==> src/rtl/fifo_pkg.sv <==
// Shared FIFO pointer helpers and write-side FSM state encoding.
package fifo_pkg;

   localparam int unsigned PTR_MAX = 16;

   typedef enum logic [1:0] {
      IDLE  = 2'd0,
      WRITE = 2'd1,
      HOLD  = 2'd2
   } wr_state_e;

   // Modulo-depth pointer increment.
   function automatic logic [PTR_MAX-1:0] inc(input logic [PTR_MAX-1:0] x,
                                              input int unsigned       depth);
      return (x == PTR_MAX'(depth - 1)) ? '0 : x + PTR_MAX'(1);
   endfunction

   function automatic logic [PTR_MAX-1:0] bin2gray(input logic [PTR_MAX-1:0] b);
      return b ^ (b >> 1);
   endfunction

   // Zero-extended inputs convert identically at any narrower width.
   function automatic logic [PTR_MAX-1:0] gray2bin(input logic [PTR_MAX-1:0] g);
      logic [PTR_MAX-1:0] b;
      b[PTR_MAX-1] = g[PTR_MAX-1];
      for (int i = PTR_MAX - 2; i >= 0; i--) begin
         b[i] = b[i+1] ^ g[i];
      end
      return b;
   endfunction

endpackage

==> src/rtl/fifo_gray_conv.sv <==
// Binary-to-Gray and Gray-to-binary pointer conversion, shared by both FIFO sides.
module fifo_gray_conv
   import fifo_pkg::*;
#(
   parameter int unsigned PTR_SZ = 2
) (
   input  logic [PTR_SZ-1:0] bin_i,
   input  logic [PTR_SZ-1:0] gray_i,
   output logic [PTR_SZ-1:0] gray_c_o,
   output logic [PTR_SZ-1:0] bin_c_o
);

   always_comb begin
      gray_c_o = PTR_SZ'(bin2gray(PTR_MAX'(bin_i)));
      bin_c_o  = PTR_SZ'(gray2bin(PTR_MAX'(gray_i)));
   end

endmodule

==> src/rtl/fifo_write_logic.sv <==
// FIFO write side: one write per winc episode, wrapping write pointer and full flag.
// Optional sticky overflow output enabled by defining FIFO_WRITE_OVERFLOW_EN.
module fifo_write_logic
   import fifo_pkg::*;
#(
   parameter int unsigned DEPTH  = 3,
   parameter int unsigned PTR_SZ = 2
) (
   input  logic              clk,
   input  logic              rst,
   input  logic              winc,
   input  logic [PTR_SZ-1:0] rq2_raddr,
   output logic              wfull,
   output logic              write_en,
   output logic [PTR_SZ-1:0] waddr,
   output logic [PTR_SZ-1:0] waddr_gray
`ifdef FIFO_WRITE_OVERFLOW_EN
   ,
   output logic              woverflow
`endif
);

   wr_state_e         state_q, state_d;
   logic [PTR_SZ-1:0] waddr_q, waddr_d;
   logic [PTR_SZ-1:0] raddr;
   logic              wfull_q, write_en_q;
   logic              full_next, full_at_zero;

   fifo_gray_conv #(.PTR_SZ(PTR_SZ)) u_conv (
      .bin_i    (waddr_q),
      .gray_i   (rq2_raddr),
      .gray_c_o (waddr_gray),
      .bin_c_o  (raddr)
   );

   // Next state and pointer; the pointer only advances on leaving WRITE.
   always_comb begin
      state_d = state_q;
      waddr_d = waddr_q;
      unique case (state_q)
         IDLE:    if (winc && !wfull_q) state_d = WRITE;
         WRITE: begin
            waddr_d = PTR_SZ'(inc(PTR_MAX'(waddr_q), DEPTH));
            state_d = winc ? HOLD : IDLE;
         end
         HOLD:    if (!winc) state_d = IDLE;
         default: state_d = IDLE;
      endcase
   end

   // Full when the slot after the next write pointer is the read pointer.
   always_comb begin
      full_next    = (PTR_SZ'(inc(PTR_MAX'(waddr_d), DEPTH)) == raddr);
      full_at_zero = (PTR_SZ'(inc('0, DEPTH)) == raddr);
   end

   always_ff @(posedge clk) begin
      if (rst) begin
         state_q    <= IDLE;
         waddr_q    <= '0;
         write_en_q <= 1'b0;
         wfull_q    <= full_at_zero;
      end else begin
         state_q    <= state_d;
         waddr_q    <= waddr_d;
         write_en_q <= (state_d == WRITE);
         wfull_q    <= full_next;
      end
   end

   assign wfull    = wfull_q;
   assign write_en = write_en_q;
   assign waddr    = waddr_q;

`ifdef FIFO_WRITE_OVERFLOW_EN
   logic winc_q, woverflow_q;

   // Sticky flag for a new request arriving while full.
   always_ff @(posedge clk) begin
      if (rst) begin
         winc_q      <= 1'b0;
         woverflow_q <= 1'b0;
      end else begin
         winc_q <= winc;
         if (state_q == IDLE && winc && !winc_q && wfull_q) woverflow_q <= 1'b1;
      end
   end

   assign woverflow = woverflow_q;
`endif

endmodule

==> config.mk <==
export PLATFORM = ihp-sg13g2
export DESIGN_NAME = fifo_write_logic
export DESIGN_NICKNAME = d
export VERILOG_FILES = /design/src/rtl/fifo_pkg.sv /design/src/rtl/fifo_gray_conv.sv /design/src/rtl/fifo_write_logic.sv
export SDC_FILE = /design/constraint.sdc
export NUM_CORES = 1
export LEC_CHECK = 0
export ABC_AREA = 1
export ABC_CLOCK_PERIOD_IN_PS = 1400
export BUFFER_PORTS_ARGS = -buffer_cell sg13g2_buf_2
export CORE_AREA = 18 18 81 84
export DETAILED_ROUTE_END_ITERATION = 7
export DIE_AREA = 0 0 99 102
export GPL_TIMING_DRIVEN = 0
export HOLD_SLACK_MARGIN = 0.12
export PLACE_DENSITY = 0.34
export SKIP_CTS_REPAIR_TIMING = 1
export SYNTH_ARGS = -nofsm -noshare
export SYNTH_HDL_FRONTEND = slang
export SYNTH_SLANG_ARGS = --single-unit
==> constraint.sdc <==
create_clock -name clk -period 1.4 [get_ports clk]
set_input_delay 0.42 -clock clk [delete_from_list [all_inputs] [get_ports clk]]
set_output_delay 0.42 -clock clk [all_outputs]
set_load 0.005 [all_outputs]
# Word level (Yosys, flattened, before mapping)
# Cells that the tools add are included.
[classes] n_eq_ne=7 addsub=2 reduce_logical=3 muxes=8 bitwise=2
[ops] op="two-way mux 2 bit" count=6
[ops] op="== test 2 bit, second input constant" count=3
[ops] op="one-hot mux 2 bit (3 select lines)" count=1
[ops] op="adder 2 x 1 -> 2 bit, second input constant" count=2
[ops] op="== test 2 x 1 -> 1 bit, second input constant" count=2
[ops] op="== test 1 x 2 -> 1 bit, first input constant" count=1
[ops] op="== test 2 bit" count=1
[ops] op="logical NOT 2 bit" count=1
[ops] op="XOR 2 x 1 -> 2 bit" count=1
[ops] op="logical AND 1 bit" count=1
[ops] op="logical NOT 1 bit" count=1
[ops] op="two-way mux 1 bit" count=1
[ops] op="XOR 1 bit" count=1
[totals] wordCells=26 register_bits=6 inputBits=5

# Logic depth before layout (Yosys ltp)
# Gate-level depths: netlist of the first run.
[logic_depth] ltp_word=7 ltp_mapped=8 depth_no_buf=8

# Modules after synthesis
# A second synthesis of the first run with hierarchy kept.
[unflattened] cells_unflattened=41 area_unflattened_um2=567.9
[by_module_without_submodules] module="fifo_write_logic" cells_each=37 seq_area_each_um2=244.9 instances=1 area_each_um2=524.4
[by_module_without_submodules] module="fifo_gray_conv" cells_each=4 seq_area_each_um2=0.0 instances=1 area_each_um2=43.5

# Worst setup path before layout of the first run
# OpenSTA, ideal clock, no wires.
[synth_timing] kind="input to register" start="in rst" end="reg wfull_q, in the netlist wfull" path_buffers=0 arrival_ps=711 stages=5 setup_slack_ps=571 setup_time_ps=118 path_cell_list="inv_1 > nand3_1 > nor2b_2 > nor2_1 > nand2_1"
[synth_between] elab_chain_len=1
[synth_rtl] item="from (decl)" line="fifo_write_logic.sv:10" text="input logic rst,"
[synth_rtl] item="two-way mux 1 bit" line="fifo_write_logic.sv:58" text="if (rst) begin"
[synth_rtl] item="to (signal assigned)" line="fifo_write_logic.sv:62" text="wfull_q <= full_at_zero;"
[synth_rtl] item="to (signal assigned)" line="fifo_write_logic.sv:67" text="wfull_q <= full_next;"
[synth_rtl] item="to (decl)" line="fifo_write_logic.sv:26" text="logic wfull_q, write_en_q;"
# Every way passes these cells.
# A chain may end at the register's enable or synchronous reset.

# Final worst setup path of the first run
[layout_timing] start="reg waddr_q[0], in the netlist waddr[0]" end="out waddr_gray[0]"
[layout_between] elab_chain_len=1
[layout_rtl] item="from (decl)" line="fifo_write_logic.sv:24" text="logic [PTR_SZ-1:0] waddr_q, waddr_d;"
[layout_rtl] item="from (signal assigned)" line="fifo_write_logic.sv:65" text="waddr_q <= waddr_d;"
[layout_rtl] item="XOR 2 x 1 -> 2 bit" line="fifo_pkg.sv:19" text="return b ^ (b >> 1);"
[layout_rtl] item="to (decl)" line="fifo_write_logic.sv:16" text="output logic [PTR_SZ-1:0] waddr_gray"
# Every way passes these cells.

==> results of run 1 <==
-- metrics by stage --
stage                     util (%)  instances  hold slack, ps   power, W
after CTS                    17.60         60           270.6  0.0003496
after floorplan                  -         46           244.3  0.0002436
final                        17.60         60           264.4  0.0003438
after global routing         17.60         60           287.5  0.0003643
after detailed placement     16.79         56           248.2  0.0002654
after global placement       16.79         56           244.7  0.0002653
-- layer usage --
| layer | wire length (µm) | part of all wire, % |
|---|---|---|
| Metal3 | 353 | 36 |
| Metal5 | 0 | 0 |
| Metal2 | 615 | 63 |
| Metal4 | 0 | 0 |
-- final cells by class --
class                      instances  area [µm²]  share of cell area, %
buffer                             1       7.258                  1.028
clock buffer                       3       27.22                  3.856
clock inverter                     1       5.443                 0.7712
inverter                           9       61.69                  8.740
multi-input combinational         26       232.2                  32.90
sequential                         5       244.9                  34.70
tie                                5       36.29                  5.141
timing repair buffer              10       90.72                  12.85
-- how the worst max path moves through the flow --
stage                        start             to  slack (ps)  cells past startpoint
after floorplan                rst          wfull         570                      5
after global placement         rst          wfull         430                      6
after detailed placement       rst          wfull         430                      6
after CTS                 waddr[0]  waddr_gray[0]         350                      2
after global routing      waddr[0]  waddr_gray[0]         300                      2
final                     waddr[0]  waddr_gray[0]         370                      2
-- placed cells by master (no fill, tap or decap), types with 2 or more instances in the layout --
cell,Yosys,layout
inv_4,2,2
nand2_2,4,4
nor2_1,4,4
tiehi,1,5
buf_2,0,13
dfrbpq_1,5,5
nand3_1,3,3
inv_1,6,7
nand2_1,8,8
-- flip-flops by register name, summed over array words and instances, names as in the netlist --
signal / cells
state_q: 1
write_en: 1
waddr: 2
wfull: 1
-- power breakdown --
group,switching [W],internal (W)
Clock,0.0000373,0.0000442
Combinational,0.0000239,0.0000245
Sequential,0.00000748,0.000206
Total,0.0000687,0.000275
-- worst max-delay path, delay by kind of cell, from the launching register on --
family    cells  cell delay (ps)
buf+inv       1               90
xor+xnor      1              130
flops         1              240
-- cell families after synthesis --
family / Yosys count / synth area share [%]
flip-flops: 5 / 44.26
XOR/XNOR: 1 / 2.623
AND/OR/NAND/NOR: 24 / 37.70
buffers and inverters: 10 / 12.46
AO/OA/AOI/OAI: 1 / 1.639
other: 1 / 1.311
==> results.toml, run 1 <==
[outcome]
status = "finished, final reports clean"

[synthesis]
yosys.area.top_type = "dfrbpq_1"
synthTopCellsByCount = "8 x nand2_1, 6 x inv_1, 5 x dfrbpq_1, 4 x nand2_2, 4 x nor2_1"
synth_most_common_cell = "nand2_1"
yosys.area.top_type_share_pct = 44.26
synthCells = 42
synth_area_leaders = "dfrbpq_1 44%, nand2_1 10%, nand2_2 7.9%"
ys_types = 17
synth_flop_cell = "dfrbpq_1"
syn_area_um2 = 553.4
seq_area_frac_synth_pct = 44.26
syn_area_per_cell_um2 = 13.18
yosysWarningCount = 1
ys_ff_latch = 5

[grt]
use_metal3_pct = 2.230
grt-ovfl-total = 0
grt_antenna_before_repair = 0
grt_pass1_wl_um = 1548
busiest_layer = "Metal2"
use_metal4_pct = 0
use_metal2_pct = 4.137
grt_max_degree = 6
grt_pass1_vias = 271
globalRouteTotalUtil_pct = 1.544

[worst_setup_path]
reg2reg_to = "wfull"
crit_path_end_kind = "output pin"
cp_slowest_cell = "dfrbpq_1"
required_ps = 980
rr_startpoint = "waddr[0]"
critPathArrivalTime_ps = 610
crit_chain = "xor2_1 -> buf_2"
worstSetupStartpointType = "flip-flop"
cp_max_fo = 4
cpPeakStageDelay_ps = 240
r2r_cells = 6
reg2reg_setup_slack_ps = 650
path_class = "reg2out"

[sta]
fmax_mhz = 970.6
min_period_ps = 1030
min_period_over_period_pct = 73.59
setup_slack_ps = 369.8
tightest_slew_ps = 146.1
finalHoldViolCount = 0
maxSlewHeadroom_pct = 94.17
final.setup.tns_ps = 0
setup_viol = 0
rsz0062_at_grt = "false"
drv_fanout = 0
finClkSkew_ps = 5.714
slew_viol_final = 0

[worst_hold_path]
hold_start = "wfull"
hp-class = "reg2reg"
hold_end = "write_en"
hold_path_depth = 1

[final_layout]
area_growth_syn_to_layout_pct = 27.54
fill_cells = 314
drive_above_1_share_pct = 36.67
finalNetCount = 66
fin_area_um2 = 705.8
diodes = 0

[die]
fp.dieW_um = 99
nWellTaps = 0
placeableCoreArea_um2 = 4010
fp.dieH_um = 102
start_util_pct = 13.80
die_area_um2 = 10100
num_io_pins = 11
num_rows = 17

[place]
placed_area_um2 = 673.1
dp_hpwl_um = 820.3
routabilityCongestion = 0.4709
pre_cts_ws_ps = 426.8
port_buffers = 10

[detailed_routing]
drc = 0
ant_nets = 0
drt-initial-drc-count = 19
avgViaCountPerCell = 4.467
finalWirelength_um = 969
via_count = 268
routedWlPerCell_um = 16.15
dr.pass1.iters = 2

[cts]
root_buffer = "buf_2"
clock_path_buffers = 2
clk_pin_slew_ps = 40
cts.sinks = 5
clk_latency_ps = 140
htreeDepth = 1
cts_buffers = 3
cts_tree = "built"

[pwr]
leakage_nw = 204.3
vdd_drop_max_v = 0.002827
power.density_nw_per_um2 = 487.1

[job]
maxCapViolCount = 0
(Power assumes the default switching activity.)
==> run 2, diff against run 1 <==
ABC_AREA = 0   (was 1)
ABC_CLOCK_PERIOD_IN_PS = 1000   (was 1400)
PLACE_DENSITY = 0.33   (was 0.34)
clock period = 1 ns   (was 1.4 ns; I/O delays follow)
==> run 2 against run 1 <==
Net effect: synthesized cell count decreased by 19%; total power increased by 34%; area after synthesis decreased by 4.3%; critical path depth increased by 1; largest power group unchanged; global-route usage increased by 0.15 points.
==> results.toml, run 2 <==
[synthesis]
yosysWarningCount = 1
synthCells = 34
synth_comb_area_leader = "simple AND/OR/NAND/NOR gates"
synth-simple-area-share_pct = 34.93
synthTopCellsByCount = "6 x nor4_1, 5 x dfrbpq_1, 3 x a21oi_1, 3 x nand2b_1"
synth_area_leaders = "dfrbpq_1 46%, nor4_1 12%, a21oi_1 5.1%"
ys_types = 18
syn_area_per_cell_um2 = 15.58
ys_ff_latch = 5
synthXorXnorAreaFrac_pct = 2.740
yosys.area.top_type_share_pct = 46.24
seq_area_frac_synth_pct = 46.24
yosys.area.top_type = "dfrbpq_1"
synth_compound_area_share_pct = 8.898
synth_mux_area_share_pct = 3.425
synth_most_common_cell = "nor4_1"
syn_area_um2 = 529.8
synth_flop_cell = "dfrbpq_1"

[sta]
slew_viol_final = 0
finalHoldViolCount = 0
min_period_ps = 939.3
hold_ws_ps = 253.2
rsz0062_at_grt = "false"
fmax_mhz = 1065
tightest_slew_ps = 149.1
finClkSkew_ps = 2.144
setup_viol = 0
maxSlewHeadroom_pct = 94.05
min_period_over_period_pct = 93.93
drv_fanout = 0

[place]
routabilityCongestion = 0.4705
placed_area_um2 = 656.8
port_buffers = 10

[job]
maxCapViolCount = 0

[die]
fp.dieW_um = 99
num_rows = 17
fp.dieH_um = 102
start_util_pct = 13.21
nWellTaps = 0
num_io_pins = 11
die_area_um2 = 10100
placeableCoreArea_um2 = 4010

[grt]
grt-ovfl-total = 0
grt_antenna_before_repair = 0
globalRouteTotalUtil_pct = 1.690
grt_pass1_vias = 246
grt_pass1_wl_um = 1670
grt_max_degree = 9

[cts]
cts_tree = "built"
clk_pin_slew_ps = 40
htreeDepth = 1
clk_latency_ps = 140
cts.sinks = 5
cts_buffers = 3
root_buffer = "buf_2"
clock_path_buffers = 2

[worst_setup_path]
reg2reg_setup_slack_ps = 170
cp_max_fo = 8
crit_path_end_kind = "output pin"
path_class = "reg2out"
r2r_cells = 4
critPathArrivalTime_ps = 640
required_ps = 700
worstSetupStartpointType = "flip-flop"

[detailed_routing]
dr.pass1.iters = 2
routedWlPerCell_um = 21.64
ant_nets = 0
via_count = 286
drt-initial-drc-count = 9
finalWirelength_um = 1147
avgViaCountPerCell = 5.396
drc = 0

[pwr]
power.density_nw_per_um2 = 665.6
leakage_nw = 206.0
vdd_drop_max_v = 0.0007442

[final_layout]
fin_area_um2 = 691.3
final_common_cell = "buf_2"
drive_above_1_share_pct = 28.30
largest_reg_flops = 2
finalNetCount = 59
diodes = 0
final_core_util_pct = 17.24
most-common-layout-cells = "14 x buf_2, 6 x nor4_1, 5 x dfrbpq_1, 5 x tiehi"
area_growth_syn_to_layout_pct = 30.48

[outcome]
status = "finished, final reports clean"

[worst_hold_path]
hold_path_depth = 1
hp-class = "reg2reg"
-- run 2: final cells by class --
class | count | area [µm²]
fillers | 309 | 3319
multi-input cells | 26 | 264.9
flip-flops and latches | 5 | 244.9
repair buffers | 11 | 99.79
tie cells | 5 | 36.29
clock buffers | 3 | 27.22
plain buffers | 1 | 7.258
clock inverters | 1 | 5.443
inverters | 1 | 5.443
-- run 2: path summary, 6_finish.rpt --
path              startpoint             to
hold reg to reg        wfull       write_en
setup reg to reg  state_q[1]          wfull
setup / recovery    waddr[1]  waddr_gray[0]
hold / removal         wfull       write_en
-- run 2: kinds of logic after synthesis --
| group | after synthesis |
|---|---|
| AOI/OAI and AO/OA | 5 |
| xor gates and xnor gates | 1 |
| buffers and inverters | 2 |
| DFF | 5 |
| muxes | 1 |
| other | 1 |
| and+or+nand+nor | 19 |
-- run 2: power breakdown --
group	switching [W]	internal, W
clock	0.0000511	0.0000618
combinational	0.0000265	0.0000278
sequential	0.00000742	0.000285
total	0.0000850	0.000375
-- run 2: through the flow --
step           total power, W  worst slack (ps)  setup TNS [ps]  cells
6_report            0.0004601             60.73               0     53
3_3_place_gp        0.0003503             135.2               0     48
3_5_place_dp        0.0003510             137.2               0     49
4_1_cts             0.0004653            -14.52          -14.52     53
5_1_grt             0.0004856             2.862               0     53
2_1_floorplan       0.0003233             258.8               0     38
-- run 2: worst max-delay path: stages, from the launching register on --
cell      delay [ps]
dfrbpq_1         180
buf_2            110
xor2_1           110
buf_2             90
-- run 2: per-layer routing --
layer   GRT usage (%)  vias up  wire [µm]
Metal3          2.824        4        582
Metal4              0        0          5
Metal2          4.043      125        560
Metal5              0        -          0
Metal1              -      157          -
